===== src/rtl/io_port_pkg.sv =====
// Shared constants for the processor IO port: default geometry, IO address and status bit positions.
// No logic; imported by the port top level.
package io_port_pkg;

  localparam int         WIDTH          = 16;
  localparam int         DEPTH          = 4;
  localparam logic [7:0] IO_ADDR        = 8'd255;

  localparam int         ST_OVERFLOW    = 3;
  localparam int         ST_UNDERFLOW   = 2;
  localparam int         ST_RX_NONEMPTY = 1;
  localparam int         ST_TX_FULL     = 0;

endpackage


===== src/rtl/io_fifo.sv =====
// Power-of-two FIFO with combinational head; push/pop take effect at the clock edge, zero-latency head view.
// A push while full is accepted only together with a pop; the caller decides whether to offer it.
module io_fifo #(
  parameter  int WIDTH = 16,
  parameter  int DEPTH = 4,
  localparam int AW    = $clog2(DEPTH),
  localparam int CW    = AW + 1
) (
  input  logic             clock,
  input  logic             reset,
  input  logic             push,
  input  logic             pop,
  input  logic [WIDTH-1:0] din,
  output logic             full,
  output logic             empty,
  output logic [CW-1:0]    count,
  output logic [WIDTH-1:0] head
);

  logic [WIDTH-1:0] r_mem [DEPTH];
  logic [AW-1:0]    r_wptr;
  logic [AW-1:0]    r_rptr;
  logic [CW-1:0]    r_count;
  logic             w_push_en;
  logic             w_pop_en;

  assign full      = (r_count == CW'(DEPTH));
  assign empty     = (r_count == '0);
  assign count     = r_count;
  assign head      = r_mem[r_rptr];
  // When full, the slot being overwritten is the one popped this same edge.
  assign w_push_en = push && (!full || pop);
  assign w_pop_en  = pop && !empty;

  always_ff @(posedge clock) begin
    if (w_push_en) begin
      r_mem[r_wptr] <= din;
    end
  end

  always_ff @(posedge clock or posedge reset) begin
    if (reset) begin
      r_wptr  <= '0;
      r_rptr  <= '0;
      r_count <= '0;
    end else begin
      if (w_push_en) begin
        r_wptr <= r_wptr + AW'(1);
      end
      if (w_pop_en) begin
        r_rptr <= r_rptr + AW'(1);
      end
      case ({w_push_en, w_pop_en})
        2'b10:   r_count <= r_count + CW'(1);
        2'b01:   r_count <= r_count - CW'(1);
        default: r_count <= r_count;
      endcase
    end
  end

endmodule


===== src/rtl/io_port_device.sv =====
// Processor IO port: CPU writes feed a TX FIFO, external words fill an RX FIFO read back through a registered cpu_rdata (1 cycle).
// TX drains on tx_valid/tx_ready; rx_ready drops when RX is full or in reset; sticky overflow/underflow flags.
module io_port_device
  import io_port_pkg::*;
#(
  parameter int WIDTH = io_port_pkg::WIDTH,
  parameter int DEPTH = io_port_pkg::DEPTH
) (
  input  logic             clock,
  input  logic             reset,
  input  logic [WIDTH-1:0] cpu_wdata,
  input  logic             cpu_wr,
  input  logic             cpu_rd,
  output logic [WIDTH-1:0] cpu_rdata,
  input  logic             clear_flags,
  output logic [3:0]       status,
  output logic [WIDTH-1:0] tx_data,
  output logic             tx_valid,
  input  logic             tx_ready,
  input  logic [WIDTH-1:0] rx_data,
  input  logic             rx_valid,
  output logic             rx_ready
);

  localparam int CW = $clog2(DEPTH) + 1;

  logic [CW-1:0]    w_tx_count;
  logic [CW-1:0]    w_rx_count;
  logic             w_tx_full;
  logic             w_tx_empty;
  logic             w_rx_full;
  logic             w_rx_empty;
  logic [WIDTH-1:0] w_tx_head;
  logic [WIDTH-1:0] w_rx_head;
  logic             w_tx_pop;
  logic             w_rx_push;
  logic             w_rx_pop;
  logic             w_ovf_set;
  logic             w_udf_set;
  logic             r_overflow;
  logic             r_underflow;
  logic [WIDTH-1:0] r_rdata;

  io_fifo #(.WIDTH(WIDTH), .DEPTH(DEPTH)) u_tx_fifo (
    .clock (clock),
    .reset (reset),
    .push  (cpu_wr),
    .pop   (w_tx_pop),
    .din   (cpu_wdata),
    .full  (w_tx_full),
    .empty (w_tx_empty),
    .count (w_tx_count),
    .head  (w_tx_head)
  );

  io_fifo #(.WIDTH(WIDTH), .DEPTH(DEPTH)) u_rx_fifo (
    .clock (clock),
    .reset (reset),
    .push  (w_rx_push),
    .pop   (w_rx_pop),
    .din   (rx_data),
    .full  (w_rx_full),
    .empty (w_rx_empty),
    .count (w_rx_count),
    .head  (w_rx_head)
  );

  assign tx_valid  = !w_tx_empty;
  // Stale storage is masked so the bus reads zero whenever nothing is queued.
  assign tx_data   = w_tx_empty ? '0 : w_tx_head;
  assign w_tx_pop  = !w_tx_empty && tx_ready;

  assign rx_ready  = !w_rx_full && !reset;
  assign w_rx_push = rx_valid && rx_ready;
  assign w_rx_pop  = cpu_rd && !w_rx_empty;

  assign w_ovf_set = cpu_wr && w_tx_full && !w_tx_pop;
  assign w_udf_set = cpu_rd && w_rx_empty;
  assign cpu_rdata = r_rdata;

  always_ff @(posedge clock or posedge reset) begin
    if (reset) begin
      r_overflow  <= 1'b0;
      r_underflow <= 1'b0;
      r_rdata     <= '0;
    end else begin
      // A set coinciding with clear keeps the flag.
      r_overflow  <= w_ovf_set || (r_overflow && !clear_flags);
      r_underflow <= w_udf_set || (r_underflow && !clear_flags);
      if (cpu_rd) begin
        r_rdata <= w_rx_empty ? '0 : w_rx_head;
      end
    end
  end

  always_comb begin
    status                 = '0;
    status[ST_OVERFLOW]    = r_overflow;
    status[ST_UNDERFLOW]   = r_underflow;
    status[ST_RX_NONEMPTY] = (w_rx_count != '0);
    status[ST_TX_FULL]     = (w_tx_count == CW'(DEPTH));
  end

endmodule


===== config.mk =====
export PLATFORM = ihp-sg13g2
export DESIGN_NAME = io_port_device
export DESIGN_NICKNAME = d
export VERILOG_FILES = /design/src/rtl/io_port_pkg.sv /design/src/rtl/io_fifo.sv /design/src/rtl/io_port_device.sv
export SDC_FILE = /design/constraint.sdc
export NUM_CORES = 1
export LEC_CHECK = 0
export BUFFER_PORTS_ARGS = -buffer_cell sg13g2_buf_4
export CORE_ASPECT_RATIO = 0.5
export CORE_UTILIZATION = 45
export CTS_CLUSTER_SIZE = 7
export DETAILED_ROUTE_END_ITERATION = 7
export PLACE_DENSITY_LB_ADDON = 0.08
export SLEW_MARGIN = 20
export SYNTH_ARGS = -nofsm -noshare
export SYNTH_HDL_FRONTEND = slang
export SYNTH_SLANG_ARGS = --single-unit

===== constraint.sdc =====
create_clock -name clock -period 1.34 [get_ports clock]
set_clock_uncertainty 0.2 [all_clocks]
set_input_delay 0.268 -clock clock [delete_from_list [all_inputs] [get_ports clock]]
set_output_delay 0.268 -clock clock [all_outputs]
set_load 0.03 [all_outputs]

**Word level (Yosys, flattened, before mapping)**

Memories as Yosys holds them, arrays and structs flattened.
Cells that the tools add are included.
Widths: inputs -> output; s select.

- Bits in registers: 32
- Bits in latches: 0
- Bits in writable memories: 128
- Memory bits (read-only): 0
- Input port bits: 39
- Output and inout bits: 38
- Logic and storage cells: 62
- Memories kept: 2

- Add/sub/neg operators: 8
- Multiply operators: 0
- Div/mod/pow operators: 0
- Magnitude comparators: 0
- Equality and inequality tests: 6
- Shift operators: 0
- Muxes and demuxes: 8
- Bitwise logic cells: 0
- Reductions and logical operators: 29

Memory list:

| memory | words | width | rd ports | clocked after memory_dff | write ports | line | RTL |
|---|---|---|---|---|---|---|---|
| u_rx_fifo.r_mem | 4 | 16 | 1 | 0 | 1 | io_fifo.sv:20 | `logic [WIDTH-1:0] r_mem [DEPTH];` |
| u_tx_fifo.r_mem | 4 | 16 | 1 | 0 | 1 | io_fifo.sv:20 |  |

Operators with widths:

| kind | count |
|---|---|
| $mux 16 | 2 |
| $logic_and 1x1->1 | 13 |
| $pmux 3 s2 | 2 |
| $add 2x1->2 const B | 4 |
| $logic_not 1->1 | 7 |
| $add 3x1->3 const B | 2 |
| $eq 3x3->1 const B | 2 |
| $logic_not 3->1 | 2 |
| $sub 3x1->3 const B | 2 |
| $eq 2x1->1 const B | 2 |
| $eq 2x2->1 const B | 2 |
| $logic_or 1x1->1 | 4 |
| $mux 1 | 4 |
| $reduce_bool 2->1 | 2 |
| $reduce_bool 3->1 | 1 |

**Logic depth before layout (Yosys ltp)**

Gate-level depths: netlist of run 1.

- Depth after elaboration: 7
- Mapped depth: 8
- Mapped depth without buffers: 4

**Hierarchy**

Synthesis of run 1 repeated with hierarchy kept, for this count alone.

- Cells, all modules: 498
- Area, all modules: 13602.6 um2

By module, submodules not included:

| module | times used | cells each | area each (um2) | sequential area each (um2) |
|---|---|---|---|---|
| io_fifo | 2 | 205 | 6007.5 | 3478.2 |
| io_port_device | 1 | 88 | 1587.6 | 881.8 |

**Worst setup path after synthesis of run 1**

No wires, ideal clock.

- Kind: reg-to-output
- From: reg u_tx_fifo.r_rptr[0]
- To: out tx_data[10]
- Arrival time: 0.987 ns
- Required time: 0.872 ns
- Path slack: -0.115 ns
- Stages on the path, launching flop included: 5
- Buffers on the path: 2
- Cells stage by stage: dfrbpq_1 > buf_2 > buf_2 > mux4_1 > and2_1

- Longest elaborated chain between the ends: 2

RTL lines:

| element | line | RTL |
|---|---|---|
| start, declared | io_fifo.sv:22 | `logic [AW-1:0] r_rptr;` |
| start signal, assigned | io_fifo.sv:51 | `r_rptr <= r_rptr + AW'(1);` |
| $mem_v2 4x16 | n/a |  |
| $mux 16 | io_port_device.sv:70 | `assign tx_data = w_tx_empty ? '0 : w_tx_head;` |
| end, declared | io_port_device.sv:17 | `output logic [WIDTH-1:0] tx_data,` |

No other way between the ends.

**Worst setup path in the final report of run 1**

- From: reg u_tx_fifo.r_rptr[0]
- To: out tx_data[11]

The elaborated chain is that of the path after synthesis.

==> results of run 1 <==
==> state kept, by name, indices dropped and copies added (netlist names) <==
signal and count:
u_rx_fifo.r_mem 64, u_rx_fifo.count 3, cpu_rdata 16, u_rx_fifo.r_rptr 2, u_rx_fifo.r_wptr 2, r_overflow 1
r_underflow 1, u_tx_fifo.r_rptr 2, u_tx_fifo.count 3, u_tx_fifo.r_mem 64, u_tx_fifo.r_wptr 2
==> metrics by stage <==
stage	total power, mW	setup TNS (ns)	hold slack [ns]	setup WS [ns]
after floorplan	14.9	0	0.0770	0.0143
after global placement	16.6	-0.0640	0.0989	-0.00843
after detailed placement	16.7	-0.327	0.104	-0.0182
after CTS	22.2	-4.63	0.00444	-0.277
after global routing	23.2	-11.84	0.0281	-0.311
final	22.2	-6.19	0.0247	-0.249
==> Yosys cell counts, drive strengths merged, types with 4 or more instances <==
| cell | instances | area [µm²] |
|---|---|---|
| dfrbpq | 160 | 7840 |
| mux2 | 128 | 2320 |
| buf | 44 | 744 |
| mux4 | 32 | 1220 |
| inv | 27 | 147 |
| a22oi | 17 | 184 |
| and2 | 17 | 154 |
| o21ai | 9 | 81.6 |
| nor2 | 8 | 61.7 |
| xnor2 | 8 | 116 |
| nand2 | 6 | 43.5 |
| a21oi | 5 | 50.8 |
| a221oi | 4 | 58.1 |
| and4 | 4 | 58.1 |
| nand2b | 4 | 41.7 |
| nand3 | 4 | 36.3 |
| nor3 | 4 | 36.3 |
==> worst max path at each step <==
stage	end	slack, ns	start	cells after the start
final	tx_data[11]	-0.25	u_tx_fifo.r_rptr[0]$_DFFE_PP0P_	4
after global routing	tx_data[11]	-0.31	u_tx_fifo.r_rptr[0]$_DFFE_PP0P_	4
after CTS	tx_data[11]	-0.28	u_tx_fifo.r_rptr[0]$_DFFE_PP0P_	4
after detailed placement	u_tx_fifo.r_mem[2][13]$_DFFE_PP_	-0.02	tx_ready	5
after global placement	u_tx_fifo.r_mem[2][13]$_DFFE_PP_	-0.008	tx_ready	5
after floorplan	u_rx_fifo.r_mem[1][10]$_DFFE_PP_	0.01	u_rx_fifo.count[0]$_DFFE_PP0P_	7
==> cell type report <==
class                           count  share of cell area
Inverter                           27             0.00820
Sequential cell                   160               0.433
Timing Repair Buffer              199               0.166
Tie cell                          128              0.0512
Clock buffer                       50              0.0833
Multi-Input combinational cell    266               0.259
==> report_power, final <==
| group | switching, mW | internal, mW |
|---|---|---|
| combinational | 2.45 | 4.13 |
| clock | 1.60 | 3.55 |
| sequential | 0.855 | 9.65 |
==> metal layers <==
layer	routed length, µm	GRT usage
Metal2	13100	0.180
Metal3	9270	0.109
Metal4	236	0
Metal5	0	0
==> repair_timing <==
action / 4_1_cts / 5_1_grt
resized for setup: 27 / 32
endpoints found under the setup margin: 20 / 150
endpoints found under the hold margin: 135 / 0
hold buffers: 35 / 0
pin swaps: 10 / 10
setup buffers: 16 / 13
cloned: 0 / 0
==> cell families after synthesis <==
family	after synthesis	share of synthesized area
and+or+nand+nor	59	0.0423
muxes	160	0.265
DFF	160	0.585
xor gates and xnor gates	10	0.0108
other	1	0.000542
buffers and inverters	71	0.0665
AOI/OAI and AO/OA	37	0.0299
==> worst max-delay path, delay by kind of cell (launching register included) <==
family / cells / cell delay, ns
AND/OR/NAND/NOR: 1 / 0.08
multiplexers: 1 / 0.24
flip-flops: 1 / 0.22
buffers and inverters: 2 / 0.21
==> summary.md, run 1 <==
| Metric | Value |
|---|---|
| Total gr overflow | `0` |
| Vias per std cell | `approximately 5.4` |
| Die Ht | `between 150 and 200 µm` |
| Post-Syn Area | `approximately 13000 µm²` |
| Post-DP HPWL | `between 15 and 20 mm` |
| Util after Layout | `0.636` |
| Crit path kind | `flop to output port` |
| Tap cells | `0` |
| Least-Margin Pin Slew | `~0.21 ns` |
| WL final | `~23 mm` |
| Worst Hold Class | `input port to flop` |
| Worst hold start | `cpu_wr` |
| R2R Setup Slk | `-0.07 ns` |
| Cells after DPL | `719` |
| Antenna-violating nets left | `0` |
| Hold endpoint | `u_tx_fifo.r_wptr[0]$_DFFE_PP0P_` |
| Gate Count Post-Synth | `about 500` |
| Vias in the first global route | `between 4000 and 5000` |
| Share of cells above drive strength 1 | `0.243` |
| Design area | `around 18000 µm²` |
| Wire length per cell | `approximately 27 µm` |
| Detailed router's first-iteration violation count | `between 200 and 250` |
| Largest net degree at the start of global routing | `17` |
| Synthesis Warnings | `1` |
| Violated checks | `fanout limit, setup timing` |
| Inserted Clock Buffers | `slightly below 50` |
| Starting density of the core | `0.470` |
| Synth cell types | `33` |
| Pwr/cell area | `around 1200 nW/µm²` |
| Yosys reg bits | `between 150 and 200` |
| Placement Rows | `31` |
| Rel. slew slack | `0.916` |
| RSZ-0062 raised after global routing | `yes` |
| CP max-delay cell | `mux4_1` |
| Clk buf depth | `3` |
| Synthesis-to-finish area growth | `35.5%` |
| Flip-flop and latch area | `between 7000 and 8000 µm²` |
| Initial antenna violation count | `0` |
| Antenna cell count | `0` |
| Post-Layout Cell Count | `a little over 800` |
| IO Pins | `77` |
| Worst R2R End | `u_tx_fifo.r_mem[1][6]$_DFFE_PP_` |
| Worst VDD drop | `26.1 mV` |
| Status | `finished with violations` |
| Max-fanout violation count | `1` |
| Hold depth | `4` |
| Syn Area/Cell | `about 27 µm²` |
| Worst Setup End Kind | `output port` |
| Global-route wire length before repair | `roughly 35 mm` |
| Most frequent cells in the layout | `dfrbpq_1 (153), mux2_1 (128), tiehi (128), buf_4 (78), buf_8 (68)` |
| Slowest stage delay, CP | `0.24 ns` |
| Pins Over Slew Limit | `0` |
| Crit path time final | `roughly 1.6 ns` |
| Fin worst setup slack | `-0.249 ns` |
| Routability cong. | `approximately 0.46` |
| Leakage | `about 820 nW` |
| Worst r2r path cells | `7` |
| Max cap viols | `0` |
| Final #Nets | `870` |
| Sink Count | `160` |
| Worst-path fanout max | `8` |
| DIE WIDTH | `between 200 and 300 µm` |
| Die area | `around 44000 µm²` |
| Final period utilization | `1.19` |
| DRC errors left | `0` |
| Pre-antenna DRT Iters | `4` |
| PortBufs | `76` |
| Clk pin slew, worst setup/hold paths | `~0.030 ns` |
| Clock latency on the worst-skew pair | `around 0.37 ns` |
| Htree depth | `5` |
| Critical path arrival | `approximately 1.1 ns` |
| CTS tree | `built` |
| Vias after detailed routing | `4505` |
| Post-Place Cell Area | `between 15000 and 20000 µm²` |
| Gr usage total | `0.0703` |
| CTS root buf | `buf_8` |
| Finish-stage setup viols | `80` |
| WP data required | `0.87 ns` |
| Final hold viol count | `0` |
| Commonest non-fill, non-tap cell in the layout | `dfrbpq_1` |
| FILL cells | `~1300` |
| Fmax | `about 0.63 GHz` |
| Sequential share of the synthesized area | `0.585` |
| Worst R2R Start | `u_tx_fifo.count[0]$_DFFE_PP0P_` |
| Area occupied by multi-input gates | `~4700 µm²` |
| Crit path cell chain | `buf_8 -> mux4_1 -> and2_1 -> buf_4` |
| Startpoint type of the worst setup path | `flop` |
| Placeable core area | `around 29000 µm²` |
| Primary FF master, synth | `dfrbpq_1` |
No activity file was read; power rests on OpenSTA's default activity.
==> inputs of run 2 (changes only) <==
Settings changed: TNS_END_PERCENT set to 1.
==> run 2 against run 1 <==
Effect of this change: the flow still finishes with violations (fanout limit, setup timing); cell count is 1.6% lower; global-route usage down 0.30 points; clock-buffer cell count is 1 lower; utilization is 1.2 points lower; clock power is 0.8% lower; largest cell class unchanged; largest power group unchanged.
==> summary.md, run 2 (synthesis results as in run 1) <==
| Metric | Value |
|---|---|
| Rel. slew slack | `0.799 (-0.116)` |
| Placement Rows | `31 (unchanged)` |
| WP data required | `0.87 ns (about the same)` |
| Initial antenna violation count | `0 (unchanged)` |
| Share of cells above drive strength 1 | `0.226 (-0.0169)` |
| Detailed router's first-iteration violation count | `181 (-22%)` |
| Crit path time final | `1.61 ns (+0.0181 ns)` |
| Starting density of the core | `0.470 (unchanged)` |
| FILL cells | `1306 (+1.3%)` |
| Max-fanout violation count | `1 (unchanged)` |
| Wire length per cell | `26.4 µm (-3.0%)` |
| Inserted Clock Buffers | `49 (unchanged)` |
| Critical path arrival | `1.14 ns (+0.02 ns)` |
| Final period utilization | `1.20 (+0.0135)` |
| Slowest stage delay, CP | `0.22 ns (-0.02 ns)` |
| Crit path top cell by count | `buf_8` |
| Leakage | `835 nW (+1.5%)` |
| Tot Pwr | `22.0 mW (-1.2%)` |
| CTS root buf | `buf_8` |
| Synthesis-to-finish area growth | `32.9%` |
| Crit path cell chain | `buf_8 -> or3_2 -> buf_8 -> and2_2 -> buf_8` |
| Cells after DPL | `728 (+1.3%)` |
| Worst R2R Start | `u_tx_fifo.count[2]$_DFFE_PP0P_` |
| GRT Metal4 Usage | `0.000711 (+0.000711)` |
| Worst VDD drop | `16.0 mV (-39%)` |
| Largest net degree at the start of global routing | `17 (unchanged)` |
| Violated checks | `fanout limit, setup timing` |
| GRT busiest layer | `Metal2` |
| Die Ht | `157 µm (unchanged)` |
| Vias after detailed routing | `4475 (-0.67%)` |
| Worst path top cell family by delay | `simple AND/OR/NAND/NOR gates` |
| Startpoint type of the worst setup path | `flop` |
| Worst-path fanout max | `8 (unchanged)` |
| DRC errors left | `0 (unchanged)` |
| Max cap viols | `0 (unchanged)` |
| Grt Metal2 use | `0.171 (-0.00894)` |
| Post-Layout Cell Count | `817 (-1.6%)` |
| Worst Setup SP | `u_tx_fifo.count[0]$_DFFE_PP0P_` |
| Commonest non-fill, non-tap cell in the layout | `dfrbpq_1` |
| Worst hold start | `tx_ready` |
| Worst Hold Class | `input port to flop` |
| WL final | `21.6 mm (-4.5%)` |
| GRT Metal3 Usage | `0.105 (-0.00421)` |
| CTS tree | `built` |
| Buf/Inv on CP | `3 (+1)` |
| Routability cong. | `0.455 (-0.24%)` |
| Pins Over Slew Limit | `0 (unchanged)` |
| Clk pin slew, worst setup/hold paths | `0.03 ns (about the same)` |
| Fmax | `0.622 GHz (-1.1%)` |
| DP Worst Slack | `-0.190 ns (-0.172 ns)` |
| CP max-delay cell | `or3_2` |
| Clk buf depth | `3 (unchanged)` |
| Vias per std cell | `5.48 (+0.91%)` |
| Fin worst setup slack | `-0.267 ns (-0.0181 ns)` |
| Global-route wire length before repair | `34.2 mm (-2.2%)` |
| Antenna cell count | `0 (unchanged)` |
| Most frequent cells in the layout | `dfrbpq_1 (155), mux2_1 (128), tiehi (128), buf_4 (80), buf_8 (55)` |
| Clock latency on the worst-skew pair | `0.37 ns (about the same)` |
| Util after Layout | `0.624 (-0.0123)` |
| Pwr/cell area | `1230 nW/µm² (+0.73%)` |
| Post-DP HPWL | `15.8 mm (+0.19%)` |
| Antenna-violating nets left | `0 (unchanged)` |
| Vias in the first global route | `5065 (+2.0%)` |
| Hold_ws | `0.0381 ns (+0.0135 ns)` |
| Total gr overflow | `0 (unchanged)` |
| RSZ-0062 raised after global routing | `yes` |
| Final hold viol count | `0 (unchanged)` |
| PortBufs | `76 (unchanged)` |
| Final #Nets | `858 (-1.4%)` |
| Gr usage total | `0.0673 (-0.00299)` |
| Finish-stage setup viols | `36 (-55%)` |
| Status | `finished with violations` |
| Worst Setup End Kind | `output port` |
| DIE WIDTH | `279 µm (unchanged)` |
| Pre-antenna DRT Iters | `4 (unchanged)` |
| Htree depth | `5 (unchanged)` |
| Least-Margin Pin Slew | `0.503 ns (+0.291 ns)` |
| Die area | `43800 µm² (unchanged)` |
| Tap cells | `0 (unchanged)` |
| Crit path kind | `flop to output port` |
| Placeable core area | `28500 µm² (unchanged)` |
| IO Pins | `77 (unchanged)` |
| Sink Count | `160 (unchanged)` |
run 2: changes by cell type in the layout (fill, tap and decap cells not counted), moves of 2 or more:
| cell | delta |
|---|---|
| buf_4 | +2 |
| buf_8 | -13 |
| dfrbpq_1 | +2 |
| buf_1 | -2 |
| dfrbpq_2 | -2 |
run 2: report_power, final:
group          switching (mW)  internal (mW)
sequential              0.827           9.64
combinational            2.43           3.96
clock                    1.57           3.54
run 2: final cells by class:
type / instances / area, µm² / area share
clock buffers: 49 / 1500 / 0.0845
inverters: 27 / 147 / 0.00826
multi-input cells: 266 / 4690 / 0.263
flip-flops and latches: 160 / 7850 / 0.441
tie cells: 128 / 929 / 0.0522
repair buffers: 187 / 2680 / 0.151
run 2: worst register-to-register path, stage delays in order, from the launching register on:
cell and delay [ns]:
dfrbpq_2 0.19, buf_2 0.08, nand2b_2 0.04, or3_1 0.08
nand4_1 0.41, buf_8 0.21, mux2_1 0.14
run 2: path summary, 6_finish.rpt:
check / endpoint / slack [ns] / cells after the start
worst min register to register: u_rx_fifo.r_mem[0][9]$_DFFE_PP_ / 0.11 / 1
worst max register to register: u_tx_fifo.r_mem[0][13]$_DFFE_PP_ / -0.12 / 6
worst max-delay path: tx_data[11] / -0.27 / 5
max in group asynchronous: u_rx_fifo.r_wptr[0]$_DFFE_PP0P_ / 0.60 / 5
worst min-delay path: u_tx_fifo.r_rptr[0]$_DFFE_PP0P_ / 0.04 / 4
min in group asynchronous: u_rx_fifo.r_rptr[1]$_DFFE_PP0P_ / 0.11 / 4
run 2: repair_timing:
action / in CTS / in global routing
cloned: 0 / 0
endpoints found under the hold margin: 135 / 0
hold buffers: 35 / 0
setup buffers: 5 / 0
endpoints found under the setup margin: 72 / 120
resized for setup: 26 / 8
pin swaps: 4 / 4
run 2: per-stage QoR:
stage	area (µm²)	TNS, ns
floorplan	14300	-0.0791
global placement	15500	-8.32
detailed placement	15500	-9.18
CTS	17800	-6.77
global route	17800	-9.34
finish	17800	-6.05
run 2: metal layers:
metal   routed length, µm  share of wire  vias to the layer above
Metal1                  -              -                     2474
Metal3               9030           0.42                       23
Metal5                  2       0.000093                        -
Metal2              12400           0.57                     1976
Metal4                155         0.0072                        2
==> inputs of run 3 (changes only) <==
Settings changed: CORE_UTILIZATION 45 to 55, MAX_ROUTING_LAYER set to Metal4.
Clock period 1.34 ns to 1.9 ns, I/O delays scaled along.
==> run 3 against run 2 <==
Effect of this change: critical path depth shrank 1; critical endpoint is now tx_data[5]; critical path type unchanged; sequential share of layout area up 2.2 points; utilization up 10 points; total power fell by 31%; sequential power decreased by 29%; highest routed layer is now Metal4; the run ends with fanout limit unresolved; setup slack better by 0.36 ns; register-to-register slack improved by 0.42 ns; clock power decreased by 30%; largest power group unchanged; via count decreased by 2.7%; worst hold slack lost 0.019 ns; largest cell class unchanged; clock-buffer cell count unchanged; combinational power decreased by 37%.
==> summary.md, run 3 (synthesis results as in run 1) <==
| Metric | Value |
|---|---|
| Status | `finished with violations` |
| Violated checks | `fanout limit` |
| Setup Buffers After CTS | `0 (-5)` |
| Tot Pwr | `15.1 mW (-31%)` |
| Design area | `16900 µm² (-4.8%)` |
| Finish-stage setup viols | `0 (-100%)` |
| Antenna cell count | `0 (unchanged)` |
| Util after Layout | `0.726 (+0.102)` |
| Worst VDD drop | `7.73 mV (-52%)` |
| Tap cells | `0 (unchanged)` |
| Routability cong. | `0.579 (+27%)` |
| Slowest stage delay, CP | `0.26 ns (+0.04 ns)` |
| Max cap viols | `0 (unchanged)` |
| IO Pins | `77 (unchanged)` |
| Gr usage total | `0.109 (+0.0417)` |
| Area occupied by multi-input gates | `4660 µm² (-0.70%)` |
| Vias in the first global route | `4938 (-2.5%)` |
| Fmax | `0.554 GHz` |
| Placement Rows | `28 (-9.7%)` |
| Worst-path fanout max | `7 (-1)` |
| Worst path top cell family by delay | `buffers and inverters` |
| Starting density of the core | `0.574 (+0.105)` |
| DP Worst Slack | `0.219 ns (+0.409 ns)` |
| Crit path kind | `flop to output port` |
| Wire length on Metal2 | `11.8 mm (-4.4%)` |
| Cells after DPL | `704 (-3.3%)` |
| Commonest non-fill, non-tap cell in the layout | `dfrbpq_1` |
| Critical path arrival | `1.22 ns (+0.08 ns)` |
| Rel. slew slack | `0.881 (+0.0817)` |
| Pre-antenna DRT Iters | `4 (unchanged)` |
| CTS root buf | `buf_8` |
| Final setup TNS | `0 ns (+6.05 ns)` |
| Most frequent cells in the layout | `dfrbpq_1 (158), mux2_1 (128), tiehi (128), buf_4 (78), buf_8 (33)` |
| Post-DP HPWL | `15.4 mm (-2.4%)` |
| Final period utilization | `0.949` |
| Clock latency on the worst-skew pair | `0.37 ns (about the same)` |
| Flip-flop and latch area | `7840 µm² (about the same)` |
| Antenna-violating nets left | `0 (unchanged)` |
| Vias after detailed routing | `4356 (-2.7%)` |
| Global-route wire length before repair | `34.1 mm (-0.11%)` |
| Hold_ws | `0.0194 ns (-0.0187 ns)` |
| Leakage | `551 nW (-34%)` |
| Wire length per cell | `27.6 µm (+4.8%)` |
| Worst Setup End Kind | `output port` |
| WL final | `21.4 mm (-0.51%)` |
| Inserted Clock Buffers | `49 (unchanged)` |
| Crit path top cell by count | `buf_4` |
| Buf/Inv on CP | `2 (-1)` |
| DIE WIDTH | `256 µm (-8.3%)` |
| Worst Setup SP | `u_tx_fifo.r_rptr[0]$_DFFE_PP0P_` |
| Die area | `37200 µm² (-15%)` |
| Clk pin slew, worst setup/hold paths | `0.03 ns (about the same)` |
| CP max-delay cell | `dfrbpq_2` |
| DRC errors left | `0 (unchanged)` |
| Post-Layout Cell Count | `776 (-5.0%)` |
| Crit path cell chain | `buf_4 -> mux4_1 -> and2_1 -> buf_4` |
| Synthesis-to-finish area growth | `26.5%` |
| CTS tree | `built` |
| Clk buf depth | `3 (unchanged)` |
| Die Ht | `145 µm (-7.4%)` |
| Share of cells above drive strength 1 | `0.189 (-0.0370)` |
| Pwr/cell area | `893 nW/µm² (-28%)` |
| Worst Hold Class | `input port to flop` |
| Placeable core area | `23300 µm² (-18%)` |
| Vias per std cell | `5.61 (+2.5%)` |
| Pins Over Slew Limit | `0 (unchanged)` |
| Max-fanout violation count | `1 (unchanged)` |
| Metal3 WL post-DR | `9.40 mm (+4.1%)` |
| Sink Count | `160 (unchanged)` |
| Crit path time final | `1.80 ns` |
| RSZ-0062 raised after global routing | `no` |
| PortBufs | `76 (unchanged)` |
| Metal4 wire length | `217 µm (+40%)` |
| Initial antenna violation count | `0 (unchanged)` |
| FILL cells | `929 (-29%)` |
| Largest net degree at the start of global routing | `17 (unchanged)` |
| WP data required | `1.32 ns (+0.45 ns)` |
| Worst hold start | `cpu_wdata[10]` |
| Least-Margin Pin Slew | `0.298 ns (-0.205 ns)` |
| Startpoint type of the worst setup path | `flop` |
| Final #Nets | `817 (-4.8%)` |
| Htree depth | `5 (unchanged)` |
| Fin worst setup slack | `0.0963 ns (+0.363 ns)` |
| Total gr overflow | `0 (unchanged)` |
| Worst R2R Start | `u_tx_fifo.count[0]$_DFFE_PP0P_` |
| Detailed router's first-iteration violation count | `294 (+62%)` |
| Post-Place Cell Area | `15000 µm² (-2.9%)` |
| Final hold viol count | `0 (unchanged)` |
run 3: metal layers:
metal | part of all wire | up-vias | GRT usage
Metal5 | 0 | - | -
Metal4 | 0.010 | 0 | 0
Metal3 | 0.44 | 27 | 0.127
Metal2 | 0.55 | 1942 | 0.195
Metal1 | - | 2387 | -
run 3: final timing paths:
kind	endpoint	slack, ns	cells after the start
max	tx_data[5]	0.1	4
min	u_tx_fifo.r_mem[3][10]$_DFFE_PP_	0.02	2
max reg2reg	u_tx_fifo.r_mem[2][12]$_DFFE_PP_	0.30	5
min reg2reg	u_tx_fifo.r_wptr[1]$_DFFE_PP0P_	0.11	1
max in group asynchronous	u_rx_fifo.r_rptr[0]$_DFFE_PP0P_	0.98	3
min in group asynchronous	cpu_rdata[13]$_DFFE_PP0P_	0.20	2
run 3: final cells by class:
type	count	area share
inverters	27	0.00868
tie cells	128	0.0548
multi-input cells	266	0.275
clock buffers	49	0.0888
repair buffers	146	0.110
flip-flops and latches	160	0.463
run 3: power breakdown:
| part | switching [mW] | internal [mW] |
|---|---|---|
| clock network | 1.11 | 2.49 |
| registers | 0.682 | 6.80 |
| logic | 1.59 | 2.46 |
run 3: repair_timing:
item	CTS	global route
hold buffers	21	2
hold endpoints to repair	38	3
endpoints found under the setup margin	12	8
pin swaps	0	1
cloned	0	0
resized for setup	4	2
